[src/rtl/wb_demux_pkg.sv]
// wb_demux shared definitions: writeback select codes, FSM state
// codes, flag bit positions and small select-decoding helpers.
package wb_demux_pkg;

    typedef enum logic [2:0] {
        WB_REG_FLG = 3'b000,
        WB_REG     = 3'b001,
        WB_FLG     = 3'b010,
        WB_PC      = 3'b011,
        WB_ST      = 3'b100,
        WB_LD      = 3'b101,
        WB_NOP     = 3'b110
    } wb_sel_e;

    localparam logic [1:0] S_IDLE    = 2'd0;
    localparam logic [1:0] S_COMMIT  = 2'd1;
    localparam logic [1:0] S_MEM_REQ = 2'd2;
    localparam logic [1:0] S_MEM_WB  = 2'd3;

    // alu_flags / sr_flags layout {S,V,Z,C}
    localparam int FLG_C = 0;
    localparam int FLG_Z = 1;
    localparam int FLG_V = 2;
    localparam int FLG_S = 3;

    function automatic logic is_mem(input logic [2:0] sel);
        return (sel == WB_ST) || (sel == WB_LD);
    endfunction

    // 000 writes the register file in both builds; without the flag
    // path it simply degenerates to a plain register write.
    function automatic logic writes_rf(input logic [2:0] sel);
        return (sel == WB_REG_FLG) || (sel == WB_REG);
    endfunction

    function automatic logic writes_sr(input logic [2:0] sel);
        return (sel == WB_REG_FLG) || (sel == WB_FLG);
    endfunction

endpackage

[src/rtl/wb_demux_if.sv]
// wb_demux bus bundle: controller request side, register/PC/flag
// writeback ports and the memory handshake. slave = demux side.
interface wb_demux_if #(
    parameter int DW = 16,
    parameter int RA = 3
);
    logic          start;
    logic [2:0]    wb_sel;
    logic [DW-1:0] alu_out;
    logic [3:0]    alu_flags;
    logic [RA-1:0] dst_idx;
    logic [DW-1:0] st_data;
    logic          rf_we;
    logic [RA-1:0] rf_waddr;
    logic [DW-1:0] rf_wdata;
    logic          pc_load;
    logic [DW-1:0] pc_next;
    logic          sr_we;
    logic [3:0]    sr_flags;
    logic          mem_req;
    logic          mem_we;
    logic [DW-1:0] mem_addr;
    logic [DW-1:0] mem_wdata;
    logic          mem_ack;
    logic [DW-1:0] mem_rdata;
    logic          busy;
    logic          done;

    modport slave (
        input  start, wb_sel, alu_out, alu_flags, dst_idx, st_data,
        input  mem_ack, mem_rdata,
        output rf_we, rf_waddr, rf_wdata, pc_load, pc_next,
        output sr_we, sr_flags, mem_req, mem_we, mem_addr, mem_wdata,
        output busy, done
    );

    modport master (
        output start, wb_sel, alu_out, alu_flags, dst_idx, st_data,
        output mem_ack, mem_rdata,
        input  rf_we, rf_waddr, rf_wdata, pc_load, pc_next,
        input  sr_we, sr_flags, mem_req, mem_we, mem_addr, mem_wdata,
        input  busy, done
    );

endinterface

[src/rtl/wb_demux_mem_if.sv]
// wb_mem_if: memory request holder. launch loads addr/data/dir and
// raises req; req, we, addr, wdata stay put until ack.
// Ports: launch_* (load), ack/ack_rdata (memory), req/we/addr/wdata
// (to memory), rdata (captured read data), fire (ack accepted).
module wb_mem_if #(
    parameter int DW = 16
) (
    input  logic          clk,
    input  logic          rst_n,
    input  logic          launch,
    input  logic          launch_we,
    input  logic [DW-1:0] launch_addr,
    input  logic [DW-1:0] launch_wdata,
    input  logic          ack,
    input  logic [DW-1:0] ack_rdata,
    output logic          req,
    output logic          we,
    output logic [DW-1:0] addr,
    output logic [DW-1:0] wdata,
    output logic [DW-1:0] rdata,
    output logic          fire
);

    // ack with no request outstanding is dropped here
    assign fire = req && ack;

    always_ff @(posedge clk or negedge rst_n) begin
        if (!rst_n) begin
            req   <= 1'b0;
            we    <= 1'b0;
            addr  <= '0;
            wdata <= '0;
            rdata <= '0;
        end else if (launch) begin
            req   <= 1'b1;
            we    <= launch_we;
            addr  <= launch_addr;
            wdata <= launch_wdata;
        end else if (fire) begin
            req <= 1'b0;
            we  <= 1'b0;
            if (!we) begin
                rdata <= ack_rdata;
            end
        end
    end

endmodule

[src/rtl/wb_demux.sv]
// wb_demux: latches one ALU result per op and steers it to the
// register file, PC, flag register or a memory read/write.
// Ports: clk, rst_n (async, active low), bus (wb_demux_if.slave).
// Macro WB_DEMUX_FLAGS_EN keeps the flag register path; without it
// sr_we/sr_flags are tied 0, 000 acts as 001 and 010 as a no-op.
module wb_demux
    import wb_demux_pkg::*;
#(
    parameter int DW = 16,
    parameter int RA = 3
) (
    input logic     clk,
    input logic     rst_n,
    wb_demux_if.slave bus
);

    logic [1:0]    state;
    logic [1:0]    state_nx;
    logic [2:0]    sel_q;
    logic [DW-1:0] res_q;
    logic [RA-1:0] dst_q;
    logic          accept;
    logic          in_commit;
    logic          in_memwb;
    logic          mem_fire;
    logic          mem_we_q;
    logic [DW-1:0] rdata_q;

    assign accept    = (state == S_IDLE) && bus.start;
    assign in_commit = (state == S_COMMIT);
    assign in_memwb  = (state == S_MEM_WB);

    always_ff @(posedge clk or negedge rst_n) begin
        if (!rst_n) begin
            state <= S_IDLE;
            sel_q <= '0;
            res_q <= '0;
            dst_q <= '0;
        end else begin
            state <= state_nx;
            if (accept) begin
                sel_q <= bus.wb_sel;
                res_q <= bus.alu_out;
                dst_q <= bus.dst_idx;
            end
        end
    end

    // a store completes through COMMIT: its select drives no strobe
    // there, so that cycle only pulses done
    always_comb begin
        state_nx = state;
        case (state)
            S_IDLE: begin
                if (bus.start) begin
                    state_nx = is_mem(bus.wb_sel) ? S_MEM_REQ : S_COMMIT;
                end
            end
            S_MEM_REQ: begin
                if (mem_fire) begin
                    state_nx = mem_we_q ? S_COMMIT : S_MEM_WB;
                end
            end
            S_COMMIT: state_nx = S_IDLE;
            S_MEM_WB: state_nx = S_IDLE;
            default:  state_nx = S_IDLE;
        endcase
    end

    wb_mem_if #(.DW(DW)) u_mem (
        .clk          (clk),
        .rst_n        (rst_n),
        .launch       (accept && is_mem(bus.wb_sel)),
        .launch_we    (bus.wb_sel == WB_ST),
        .launch_addr  (bus.alu_out),
        .launch_wdata (bus.st_data),
        .ack          (bus.mem_ack),
        .ack_rdata    (bus.mem_rdata),
        .req          (bus.mem_req),
        .we           (mem_we_q),
        .addr         (bus.mem_addr),
        .wdata        (bus.mem_wdata),
        .rdata        (rdata_q),
        .fire         (mem_fire)
    );

    assign bus.mem_we = mem_we_q;

    assign bus.rf_we    = (in_commit && writes_rf(sel_q)) || in_memwb;
    assign bus.rf_waddr = dst_q;
    assign bus.rf_wdata = in_memwb ? rdata_q : res_q;
    assign bus.pc_load  = in_commit && (sel_q == WB_PC);
    assign bus.pc_next  = res_q;
    assign bus.done     = in_commit || in_memwb;
    assign bus.busy     = (state != S_IDLE);

`ifdef WB_DEMUX_FLAGS_EN
    logic [3:0] flags_q;

    always_ff @(posedge clk or negedge rst_n) begin
        if (!rst_n) begin
            flags_q <= '0;
        end else if (accept) begin
            flags_q <= bus.alu_flags;
        end
    end

    assign bus.sr_we    = in_commit && writes_sr(sel_q);
    assign bus.sr_flags = flags_q;
`else
    logic unused_flags;
    assign unused_flags = ^bus.alu_flags;
    assign bus.sr_we    = 1'b0;
    assign bus.sr_flags = 4'b0000;
`endif

endmodule

[src/flat_wrapper.sv]
// flat-port wrapper written by rule: the top's interface ports become plain ports
module wb_demux_flat import wb_demux_pkg::*;
#(
    parameter int DW = 16,
    parameter int RA = 3
)
  (clk, rst_n, bus_start, bus_wb_sel, bus_alu_out, bus_alu_flags, bus_dst_idx, bus_st_data, bus_mem_ack, bus_mem_rdata, bus_rf_we, bus_rf_waddr, bus_rf_wdata, bus_pc_load, bus_pc_next, bus_sr_we, bus_sr_flags, bus_mem_req, bus_mem_we, bus_mem_addr, bus_mem_wdata, bus_busy, bus_done);
  wb_demux_if #(.DW(DW), .RA(RA)) bus_i ();
  input logic clk;
  input logic rst_n;
  input wire logic [$bits(bus_i.start)-1:0] bus_start;
  input wire logic [$bits(bus_i.wb_sel)-1:0] bus_wb_sel;
  input wire logic [$bits(bus_i.alu_out)-1:0] bus_alu_out;
  input wire logic [$bits(bus_i.alu_flags)-1:0] bus_alu_flags;
  input wire logic [$bits(bus_i.dst_idx)-1:0] bus_dst_idx;
  input wire logic [$bits(bus_i.st_data)-1:0] bus_st_data;
  input wire logic [$bits(bus_i.mem_ack)-1:0] bus_mem_ack;
  input wire logic [$bits(bus_i.mem_rdata)-1:0] bus_mem_rdata;
  output wire logic [$bits(bus_i.rf_we)-1:0] bus_rf_we;
  output wire logic [$bits(bus_i.rf_waddr)-1:0] bus_rf_waddr;
  output wire logic [$bits(bus_i.rf_wdata)-1:0] bus_rf_wdata;
  output wire logic [$bits(bus_i.pc_load)-1:0] bus_pc_load;
  output wire logic [$bits(bus_i.pc_next)-1:0] bus_pc_next;
  output wire logic [$bits(bus_i.sr_we)-1:0] bus_sr_we;
  output wire logic [$bits(bus_i.sr_flags)-1:0] bus_sr_flags;
  output wire logic [$bits(bus_i.mem_req)-1:0] bus_mem_req;
  output wire logic [$bits(bus_i.mem_we)-1:0] bus_mem_we;
  output wire logic [$bits(bus_i.mem_addr)-1:0] bus_mem_addr;
  output wire logic [$bits(bus_i.mem_wdata)-1:0] bus_mem_wdata;
  output wire logic [$bits(bus_i.busy)-1:0] bus_busy;
  output wire logic [$bits(bus_i.done)-1:0] bus_done;
  assign bus_i.start = bus_start;
  assign bus_i.wb_sel = bus_wb_sel;
  assign bus_i.alu_out = bus_alu_out;
  assign bus_i.alu_flags = bus_alu_flags;
  assign bus_i.dst_idx = bus_dst_idx;
  assign bus_i.st_data = bus_st_data;
  assign bus_i.mem_ack = bus_mem_ack;
  assign bus_i.mem_rdata = bus_mem_rdata;
  assign bus_rf_we = bus_i.rf_we;
  assign bus_rf_waddr = bus_i.rf_waddr;
  assign bus_rf_wdata = bus_i.rf_wdata;
  assign bus_pc_load = bus_i.pc_load;
  assign bus_pc_next = bus_i.pc_next;
  assign bus_sr_we = bus_i.sr_we;
  assign bus_sr_flags = bus_i.sr_flags;
  assign bus_mem_req = bus_i.mem_req;
  assign bus_mem_we = bus_i.mem_we;
  assign bus_mem_addr = bus_i.mem_addr;
  assign bus_mem_wdata = bus_i.mem_wdata;
  assign bus_busy = bus_i.busy;
  assign bus_done = bus_i.done;
  wb_demux #(.DW(DW), .RA(RA)) u_core (.clk(clk), .rst_n(rst_n), .bus(bus_i));
endmodule
[config.mk]
export PLATFORM = ihp-sg13g2
export DESIGN_NAME = wb_demux_flat
export DESIGN_NICKNAME = d
export VERILOG_FILES = /design/src/rtl/wb_demux_pkg.sv /design/src/rtl/wb_demux_if.sv /design/src/rtl/wb_demux_mem_if.sv /design/src/rtl/wb_demux.sv /design/src/flat_wrapper.sv
export SDC_FILE = /design/constraint.sdc
export NUM_CORES = 1
export LEC_CHECK = 0
export BUFFER_PORTS_ARGS = -buffer_cell sg13g2_buf_2
export CAP_MARGIN = 5
export CORE_ASPECT_RATIO = 0.9
export CORE_MARGIN = 20
export CORE_UTILIZATION = 35
export DETAILED_ROUTE_END_ITERATION = 7
export GPL_TIMING_DRIVEN = 0
export PLACE_DENSITY = 0.66
export SLEW_MARGIN = 20
export SYNTH_ARGS = -nofsm -noshare
export SYNTH_HDL_FRONTEND = slang
export SYNTH_SLANG_ARGS = --single-unit
[constraint.sdc]
create_clock -name clk -period 1.01 [get_ports clk]
set_input_delay 0.1515 -clock clk [delete_from_list [all_inputs] [get_ports clk]]
set_output_delay 0.1515 -clock clk [all_outputs]
set_load 0.03 [all_outputs]
Word-level counts from Yosys, hierarchy flattened. Index checks and enable logic that the tools add are counted.

$lt $le $gt $ge: 0. Multipliers: 0. Shifts and indexed selects: 0. Div/mod/pow operators: 0. Bitwise operators: 2. Muxes and demuxes: 9. Equality and inequality tests: 9. Reduce and logical (&&, ||, !) cells: 16. $add $sub $neg: 0.

Operators with widths (number): 16-bit 2-to-1 mux (1); 2-bit 2-to-1 mux (4); 3-bit equality test (second input constant) (2); 2-bit case mux with 3 select lines (1); 1-bit logical AND (5); 2-bit equality test (second input constant) (2); 1-bit logical OR (4); 2-bit nonzero test (2); 3-bit by 1-bit equality test with 1-bit output (second input constant) (1); 3-bit by 2-bit equality test with 1-bit output (second input constant) (1); 3-bit zero test (1); 1-bit 2-to-1 mux (3); 3-bit AND reduction (1); 2-bit by 1-bit equality test with 1-bit output (second input constant) (1); 2-bit zero test (1); 2-bit by 1-bit != test with 1-bit output (second input constant) (1); 2-bit != test (second input constant) (1); 1-bit inverter (2); 2-bit AND reduction (1); 2-bit OR reduction (1).

Bits in writable memories: 0. Memories: 0. Bits in latches: 0. Logic and storage cells: 45. Bits in read-only memories: 0. Flip-flop bits (word level): 74. Bits of input ports: 62. Output and inout port bits: 78.

Depth between registers and ports, before layout. Gate-level depths: netlist of the first run.

Depth after elaboration: 5. Gate-level depth with buffers: 6. Mapped depth without buffers: 4.

Modules after synthesis. From an unflattened synthesis of the first run, not the netlist that was laid out.

Cell total of the unflattened synthesis: 204. Area, all modules: 5709.9 sq um.

Modules (own cells, without submodules): wb_mem_if (times used 1, area an instance 3505.4 sq um, seq. area each 2449.4 sq um, cells each 112); wb_demux (times used 1, area an instance 2204.5 sq um, seq. area each 1175.7 sq um, cells each 92).

Worst setup path after synthesis of the first run. No wires, ideal clock.

Path kind: register to output. Start point: reg u_core.state[0]. End point: out bus_rf_wdata[10]. Cell stages (with the launch flop): 4. Setup slack: -120 ps. Data arrival time: 978 ps. Path buffers: 1. Data required time: 859 ps. Cells stage by stage: dfrbpq_1 nand2_1 buf_2 mux2_1.

Cells in the longest elaborated chain, start to end: 2.

Ends and longest elaborated chain: from (decl) (RTL line wb_demux.sv:17) `logic [1:0] state;`; from (signal assigned) (RTL line wb_demux.sv:40) `state <= state_nx;`; 2-bit equality test (RTL line wb_demux.sv:31) `assign in_memwb = (state == S_MEM_WB);`; 16-bit 2-to-1 mux (RTL line wb_demux.sv:91) `assign bus.rf_wdata = in_memwb ? rdata_q : res_q;`; to (decl) (RTL line flat_wrapper.sv:21) `output wire logic [$bits(bus_i.rf_wdata)-1:0] bus_rf_wdata;`.

No other way between the ends.

Final worst setup path of the first run.
Start point: reg u_core.state[0]. End point: out bus_rf_wdata[7].

The elaborated chain is that of the path after synthesis.

==> flow_metrics.env, run 1 <==
export IMPL_placed_cells=352
export IMPL_grt_max_degree=17
export IMPL_pwr_share_seq_pct=48.4
export IMPL_drt_metal2_wl_um=7800
export IMPL_rows=30
export IMPL_grt_overflow=0
export IMPL_cts_buffers=17
export IMPL_die_h_um=160
export IMPL_fmax_mhz=817
export IMPL_syn_inst=198
export IMPL_crit_path_end_kind="primary output"
export IMPL_fp_dieW_um=173
export IMPL_clkSinkCount=74
export IMPL_slew_violations=0
export IMPL_vias=2323
export IMPL_final_min_clock_period_ns=1.22
export IMPL_drt_initial_drc_count=77
export IMPL_synth_compound_area_share_pct=0.652
export IMPL_drive_gt1_share_pct=41.4
export IMPL_drv_cap=0
export IMPL_port_buffers=130
export IMPL_grt_pass1_wl_um=20300
export IMPL_synth_comb_area_leader="multiplexers"
export IMPL_final_common_cell="buf_2"
export IMPL_worst_pin_slew_ns=0.248
export IMPL_max_vdd_ir_drop_mv=11.7
export IMPL_antenna_found_initial=0
export IMPL_cts_root_buf="buf_4"
export IMPL_final_util_pct=61.3
export IMPL_wl_metal4_um=23
export IMPL_setup_viol_count_final=68
export IMPL_drc=0
export IMPL_crit_fanout=8
export IMPL_synth_sequential_area_ratio_pct=65.1
export IMPL_nets=498
export IMPL_switchingPower_uw=3520
export IMPL_comb_power_share_pct=35.1
export IMPL_status="finished with violations"
export IMPL_p_leak_uw=0.463
export IMPL_clkPwrFrac_pct=16.5
export IMPL_htreeDepth=4
export IMPL_fp_dieArea_um2=27600
export IMPL_routedWlPerCell_um=31.4
export IMPL_max_slew_margin_pct=90.1
export IMPL_power_density_nw_per_um2=1400
export IMPL_wl_metal3_um=6260
export IMPL_preCtsSetupSlack_ns=-0.686
export IMPL_io_pins=140
export IMPL_synth_area_um2=5570
export IMPL_routed_wl_um=14100
export IMPL_crit_required_ns=0.86
export IMPL_antenna_diode_count=0
export IMPL_ant_nets=0
export IMPL_yosysUniqueCellTypes=19
export IMPL_tapCellCount=0
export IMPL_place_area_um2=6930
export IMPL_routed_via_density=5.17
export IMPL_drv_fanout=1
export IMPL_violations="max-fanout violations, negative setup slack"
export IMPL_rsz0062_at_grt="yes"
export IMPL_fillers=720
export IMPL_initial_utilization_pct=37.1
export IMPL_synth_xor_xnor_area_share_pct=0
export IMPL_layout_cells_non_filler=449
export IMPL_timing_final_crit_share_pct=121
export IMPL_cts_tree="built"
export IMPL_cp_data_arrival_time_ns=1.07
export IMPL_skew_ns=0.00371
export IMPL_hold_viol=0
export IMPL_grt_pass1_vias=2603
export IMPL_core_area_um2=15000
export IMPL_fin_ws_ns=-0.213
export IMPL_worst_hold_path_type="in2reg"
export IMPL_ys_ff_latch=74
export IMPL_cp_start_kind="flop"
export IMPL_area_growth_syn_to_layout_pct=65.4
export IMPL_crit_type="reg2out"
export IMPL_avgSynthCellArea_um2=28.1
export IMPL_intPower_uw=9390
export IMPL_grt_usage_pct=6.83
export IMPL_synthMuxAreaShare_pct=28.3
export IMPL_final_cell_mix="buf_2, mux2_1, dfrbpq_1, buf_8, buf_1"
export IMPL_cts_reportedPaths_clkPinSlew_ns=0.03
export IMPL_firstDrtPassIters=4
export IMPL_yosysWarningCount=1
export IMPL_fin_area_um2=9210
export IMPL_insertion_delay_ns=0.33
export IMPL_dp_hpwl_um=10500
export IMPL_synthSimpleGateAreaFrac_pct=2.70
export IMPL_place_congestion=0.567
export IMPL_swShare_pct=27.3
export IMPL_clk_path_buf_depth=2
[layer usage]
metal / GRT usage [%] / part of all wire [%] / up-vias
Metal3: 11.4 / 44 / 8
Metal1: - / - / 1243
Metal2: 16.6 / 55 / 1072
Metal4: 0 / 0.16 / 0
Metal5: 0 / 0 / -
[flip-flops by register name, summed over array words and instances (netlist names)]
register,cells
u_core.bus.pc_next,16
u_core.u_mem.addr,16
u_core.state,2
u_core.u_mem.wdata,16
u_core.bus.rf_waddr,3
u_core.u_mem.req,1
u_core.sel_q,3
u_core.u_mem.rdata,16
u_core.u_mem.we,1
[power by group through the flow]
stage / sequential (uW) / combinational [uW] / clock [uW]
floorplan: 7050 / 1430 / 0
global placement: 6250 / 3630 / 0
detailed placement: 6280 / 3700 / 0
CTS: 6250 / 4340 / 2180
global route: 6360 / 4780 / 2290
finish: 6240 / 4530 / 2130
[kinds of logic after synthesis]
group	Yosys count
AOI/OAI and AO/OA	4
DFF	74
buffers and inverters	16
other	1
muxes	87
and+or+nand+nor	16
[path summary, 6_finish.rpt]
check,startpoint,end,slack (ns),cells past startpoint
max,u_core.state[0],bus_rf_wdata[7],-0.21,5
min,bus_st_data[12],u_core.u_mem.wdata[12],0.02,2
max reg2reg,u_core.state[1],u_core.u_mem.rdata[6],-0.18,9
min reg2reg,u_core.u_mem.we,u_core.u_mem.we,0.32,2
max in group asynchronous,rst_n,u_core.sel_q[2],0.22,4
min in group asynchronous,rst_n,u_core.u_mem.we,0.20,2
[critical path: stages, from the launching register on]
cell      delay [ns]
dfrbpq_2        0.21
nand2_2         0.10
buf_8           0.10
buf_16          0.08
mux2_1          0.15
buf_8           0.09
[metrics by stage]
stage	setup TNS (ns)	total power, uW	hold WS (ns)
after detailed placement	-27.94	9980	0.303
after global placement	-25.76	9880	0.303
after CTS	-8.21	12800	0.000380
after floorplan	0	8480	0.225
after global routing	-14.63	13400	0.0000703
final	-9.78	12900	0.0199
[cell usage after synthesis]
cell | n | share of area (%)
nand2b_1 | 1 | 0.16
buf_8 | 2 | 0.85
mux2_1 | 87 | 28
o21ai_1 | 3 | 0.49
dfrbpq_1 | 74 | 65
a21oi_1 | 1 | 0.16
nor3_1 | 1 | 0.16
nand2_2 | 1 | 0.20
buf_1 | 5 | 0.65
nand2_1 | 3 | 0.39
tielo | 1 | 0.13
nand3_1 | 2 | 0.33
nor2b_2 | 1 | 0.23
buf_2 | 3 | 0.49
nor2_2 | 1 | 0.20
buf_4 | 3 | 0.78
nor2_1 | 4 | 0.52
inv_1 | 3 | 0.29
and4_1 | 2 | 0.52
[layout make-up]
cell class	instances	area (um2)	share of cell area [%]
Sequential cell	74	3630	39.4
Buffer	12	267	2.90
Multi-Input combinational cell	107	1770	19.2
Tie cell	5	36.3	0.394
Clock buffer	26	457	4.96
Clock inverter	6	32.7	0.355
Inverter	3	16.3	0.177
Timing Repair Buffer	216	3000	32.6
[timing repair]
action / in CTS / in global routing
hold endpoints to repair: 16 / 25
hold buffers: 16 / 21
resized for setup: 72 / 25
pin swaps: 6 / 2
cloned: 0 / 0
setup buffers: 23 / 10
setup endpoints to repair: 83 / 84
No activity file was read; power rests on OpenSTA's default activity.
==> run 2, diff against run 1 <==
--- a/config.mk
+++ b/config.mk
@@ -10,6 +10,7 @@
 export CORE_ASPECT_RATIO = 0.9
 export CORE_MARGIN = 20
 export CORE_UTILIZATION = 35
+export CTS_BUF_LIST = sg13g2_buf_4 sg13g2_buf_8 sg13g2_buf_16
 export DETAILED_ROUTE_END_ITERATION = 7
 export GPL_TIMING_DRIVEN = 0
 export PLACE_DENSITY = 0.66
==> flow_metrics.env, run 2 (synthesized netlist as in run 1, its figures left out) <==
export IMPL_grtUsagemetal2_pct=17.6
export IMPL_htreeDepth=4
export IMPL_cts_root_buf="buf_4"
export IMPL_final_min_clock_period_ns=1.36
export IMPL_drv_fanout=1
export IMPL_crit_required_ns=0.86
export IMPL_cts_buffers=17
export IMPL_top_usage_layer="Metal2"
export IMPL_violations="max-fanout violations, negative setup slack"
export IMPL_use_metal3_pct=11.6
export IMPL_grt_pass1_wl_um=21400
export IMPL_power_density_nw_per_um2=1490
export IMPL_initial_utilization_pct=37.1
export IMPL_io_pins=140
export IMPL_final_cell_mix="buf_2, mux2_1, dfrbpq_1, dlygate4sd3_1, buf_16"
export IMPL_crit_path_end_kind="primary output"
export IMPL_cp_data_arrival_time_ns=1.20
export IMPL_metal4_usage_pct=0
export IMPL_firstDrtPassIters=4
export IMPL_dp_hpwl_um=10500
export IMPL_drt_initial_drc_count=69
export IMPL_antenna_diode_count=0
export IMPL_routed_wl_um=14500
export IMPL_clk_path_buf_depth=2
export IMPL_crit_fanout=4
export IMPL_timing_final_crit_share_pct=134
export IMPL_insertion_delay_ns=0.45
export IMPL_cp_start_kind="flop"
export IMPL_final_util_pct=63.8
export IMPL_rsz0062_at_grt="yes"
export IMPL_core_area_um2=15000
export IMPL_tapCellCount=0
export IMPL_max_vdd_ir_drop_mv=15.2
export IMPL_crit_type="reg2out"
export IMPL_worst_hold_path_type="in2async"
export IMPL_final_common_cell="buf_2"
export IMPL_placed_cells=352
export IMPL_die_h_um=160
export IMPL_routedWlPerCell_um=31.3
export IMPL_drv_cap=0
export IMPL_ant_nets=0
export IMPL_wl_metal4_um=89
export IMPL_finalPower_uw=14300
export IMPL_hold_ws_ns=0.101
export IMPL_status="finished with violations"
export IMPL_hold_viol=0
export IMPL_routed_via_density=5.13
export IMPL_cts_reportedPaths_clkPinSlew_ns=0.04
export IMPL_grt_overflow=0
export IMPL_vias=2364
export IMPL_fmax_mhz=738
export IMPL_skew_ns=0.00730
export IMPL_area_growth_syn_to_layout_pct=72.1
export IMPL_layout_cells_non_filler=461
export IMPL_setup_viol_count_final=87
export IMPL_wl_metal3_um=6310
export IMPL_cts_tree="built"
export IMPL_fp_dieArea_um2=27600
export IMPL_port_buffers=130
export IMPL_fin_ws_ns=-0.346
export IMPL_drt_metal2_wl_um=8050
export IMPL_p_leak_uw=0.458
export IMPL_clkSinkCount=74
export IMPL_fp_dieW_um=173
export IMPL_slew_violations=0
export IMPL_nets=510
export IMPL_max_slew_margin_pct=87.1
export IMPL_place_congestion=0.567
export IMPL_antenna_found_initial=0
export IMPL_drc=0
export IMPL_grt_max_degree=17
export IMPL_worst_pin_slew_ns=0.323
export IMPL_rows=30
export IMPL_drive_gt1_share_pct=40.6
export IMPL_grt_usage_pct=7.15
export IMPL_preCtsSetupSlack_ns=-0.686
export IMPL_grt_pass1_vias=2768
-- run 2: cell types whose count changed in the layout (fill, tap and decap cells not counted) --
cell / delta
dlygate4sd3_1: +19
buf_1: -15
buf_8: -14
buf_16: +9
inv_1: +8
buf_2: +3
buf_4: +1
dfrbpq_1: -1
dfrbpq_2: +1
inv_2: +1
-- run 2: metal layers --
layer   share of wire, %  vias up
Metal1                 -     1272
Metal2                56     1081
Metal3                44       11
Metal4              0.62        0
Metal5                 0        -
-- run 2: path summary, 6_finish.rpt --
kind,startpoint,to,slack [ns],depth (start not counted)
worst min-delay path,rst_n,u_core.u_mem.we,0.10,2
worst min register to register,u_core.u_mem.addr[15],u_core.u_mem.addr[15],0.32,1
worst max register to register,u_core.state[1],u_core.u_mem.rdata[14],-0.22,10
min in group clk,bus_wb_sel[0],u_core.u_mem.we,0.23,3
max in group asynchronous,rst_n,u_core.sel_q[2],0.32,4
worst max-delay path,u_core.state[0],bus_pc_load,-0.35,5
-- run 2: cell type report --
type	instances	area (um2)
clock inverter	15	81.6
sequential	74	3630
clock buffer	17	740
tie	5	36.3
buffer	13	290
timing repair buffer	227	3020
multi-input combinational	107	1770
inverter	3	18.1
fill	674	5440
-- run 2: power breakdown --
group          internal [uW]  switching (uW)
registers               5750             492
logic                   2360            2210
clock network           2460            1030
-- run 2: stage by stage --
stage | cell area, um2 | TNS, ns
final | 9590 | -14.26
after global routing | 9590 | -19.34
after CTS | 9480 | -12.35
after detailed placement | 6930 | -27.94
after global placement | 6780 | -25.76
after floorplan | 5600 | 0
-- run 2: what timing repair did --
item                                    4_1_cts  5_1_grt
endpoints found under the setup margin       84       92
gates resized for setup                      83        9
hold buffers                                 56        0
endpoints found under the hold margin        74        0
pin swaps                                     5        2
setup buffers                                16        5
-- run 2: critical path, stage by stage, from the launching register on --
cell	delay, ns
dfrbpq_2	0.20
buf_1	0.10
buf_8	0.08
buf_2	0.09
and4_1	0.19
buf_8	0.09
==> run 3, diff against run 2 <==
--- a/config.mk
+++ b/config.mk
@@ -14,6 +14,7 @@
 export DETAILED_ROUTE_END_ITERATION = 7
 export GPL_TIMING_DRIVEN = 0
 export PLACE_DENSITY = 0.66
+export SKIP_CTS_REPAIR_TIMING = 1
 export SLEW_MARGIN = 20
 export SYNTH_ARGS = -nofsm -noshare
 export SYNTH_HDL_FRONTEND = slang
==> flow_metrics.env, run 3 (synthesized netlist as in run 1, its figures left out) <==
export IMPL_cts_buffers=17
export IMPL_core_area_um2=15000
export IMPL_htreeDepth=4
export IMPL_setup_viol_count_final=65
export IMPL_grt_pass1_wl_um=18900
export IMPL_fillers=713
export IMPL_fp_dieW_um=173
export IMPL_drv_cap=0
export IMPL_hold_viol=0
export IMPL_cpLargestDelayFamily="buffers and inverters"
export IMPL_rows=30
export IMPL_cp_data_arrival_time_ns=1.16
export IMPL_die_h_um=160
export IMPL_crit_path_end="bus_rf_wdata[7]"
export IMPL_reg2reg_setup_slack_ns=-0.23
export IMPL_nets=501
export IMPL_max_slew_margin_pct=87.1
export IMPL_drt_initial_drc_count=74
export IMPL_drive_gt1_share_pct=38.7
export IMPL_fin_area_um2=9140
export IMPL_grt_usage_pct=6.43
export IMPL_reg2reg_from="u_core.state[1]"
export IMPL_crit_buf_inv=3
export IMPL_finalPower_uw=14000
export IMPL_final_min_clock_period_ns=1.31
export IMPL_cts_root_buf="buf_4"
export IMPL_routed_via_density=5.22
export IMPL_antenna_found_initial=0
export IMPL_grt_max_degree=17
export IMPL_cp_slowest_cell="dfrbpq_2"
export IMPL_ff2ff_path_depth=9
export IMPL_slew_violations=0
export IMPL_routed_wl_um=13900
export IMPL_drc=0
export IMPL_max_vdd_ir_drop_mv=12.7
export IMPL_clkSinkCount=74
export IMPL_grt_overflow=0
export IMPL_vias=2359
export IMPL_tns_ns=-11.52
export IMPL_tapCellCount=0
export IMPL_grt_pass1_vias=2438
export IMPL_timing_final_crit_share_pct=130
export IMPL_final_cell_mix="buf_2, mux2_1, dfrbpq_1, dlygate4sd3_1, buf_1"
export IMPL_max_stage_delay_ns=0.20
export IMPL_status="finished with violations"
export IMPL_r2r_end="u_core.u_mem.rdata[8]"
export IMPL_crit_cells=5
export IMPL_crit_chain="nand2_2 > buf_8 > buf_16 > mux2_1 > buf_8"
export IMPL_cp_start_kind="flop"
export IMPL_crit_path_start="u_core.state[1]"
export IMPL_port_buffers=130
export IMPL_violations="max-fanout violations, negative setup slack"
export IMPL_rsz0062_at_grt="yes"
export IMPL_antenna_diode_count=0
export IMPL_cts_tree="built"
export IMPL_skew_ns=0.0202
export IMPL_worst_hold_path_type="in2async"
export IMPL_place_congestion=0.567
export IMPL_dp_hpwl_um=10500
export IMPL_initial_utilization_pct=37.1
export IMPL_cts_reportedPaths_clkPinSlew_ns=0.04
export IMPL_routedWlPerCell_um=30.8
export IMPL_drv_fanout=1
export IMPL_final_common_cell="buf_2"
export IMPL_cp_common_cell="buf_8"
export IMPL_layout_cells_non_filler=452
export IMPL_fmax_mhz=762
export IMPL_io_pins=140
export IMPL_fp_dieArea_um2=27600
export IMPL_insertion_delay_ns=0.46
export IMPL_clk_path_buf_depth=2
export IMPL_p_leak_uw=0.471
export IMPL_area_growth_syn_to_layout_pct=64.1
export IMPL_power_density_nw_per_um2=1530
export IMPL_placed_cells=352
export IMPL_ant_nets=0
export IMPL_crit_type="reg2out"
export IMPL_fin_ws_ns=-0.302
export IMPL_crit_path_end_kind="primary output"
export IMPL_crit_fanout=8
export IMPL_crit_required_ns=0.86
export IMPL_place_area_um2=6930
export IMPL_firstDrtPassIters=4
export IMPL_worst_pin_slew_ns=0.325
[run 3: power by group]
group          switching (uW)  total [uW]  internal (uW)
Combinational            2160        4300           2150
Sequential                489        6230           5750
Clock                    1020        3480           2460
Total                    3670       14000          10400
[run 3: per-layer routing]
layer   vias up  GRT usage (%)  wire length, um
Metal2     1094           15.3             7680
Metal1     1257              -                -
Metal4        0              0               16
Metal3        8           10.9             6230
Metal5        -              0                0
[run 3: per-stage QoR]
step	hold slack (ns)	util, %	setup slack, ns
6_report	0.0971	60.8	-0.302
5_1_grt	0.131	60.8	-0.375
4_1_cts	-0.165	51.6	-0.794
3_5_place_dp	0.303	46.1	-0.686
3_3_place_gp	0.303	45.1	-0.325
2_1_floorplan	0.225	-	0.00518
[run 3: how the worst min path moves through the flow]
stage	from	slack, ns	end
floorplan	bus_mem_ack	0.23	u_core.u_mem.req
global placement	u_core.state[0]	0.30	u_core.state[0]
detailed placement	bus_mem_ack	0.30	u_core.u_mem.req
CTS	bus_mem_ack	-0.16	u_core.u_mem.req
global route	rst_n	0.13	u_core.u_mem.wdata[13]
finish	rst_n	0.1	u_core.u_mem.rdata[4]
[run 3: worst register-to-register path: cells and delay by family (launching register included)]
| family | cells | stage delay (ns) |
|---|---|---|
| flops | 1 | 0.20 |
| buf+inv | 5 | 0.49 |
| simple gates | 3 | 0.29 |
| mux | 1 | 0.16 |
[run 3: final cells by class]
cell class                      count  area, um2  share of cell area [%]
Buffer                             12        160                    1.75
Clock buffer                       17        740                    8.10
Clock inverter                     15       81.6                   0.894
Inverter                            3       16.3                   0.179
Multi-Input combinational cell    107       1770                    19.4
Sequential cell                    74       3630                    39.7
Tie cell                            5       36.3                   0.397
Timing Repair Buffer              219       2700                    29.6
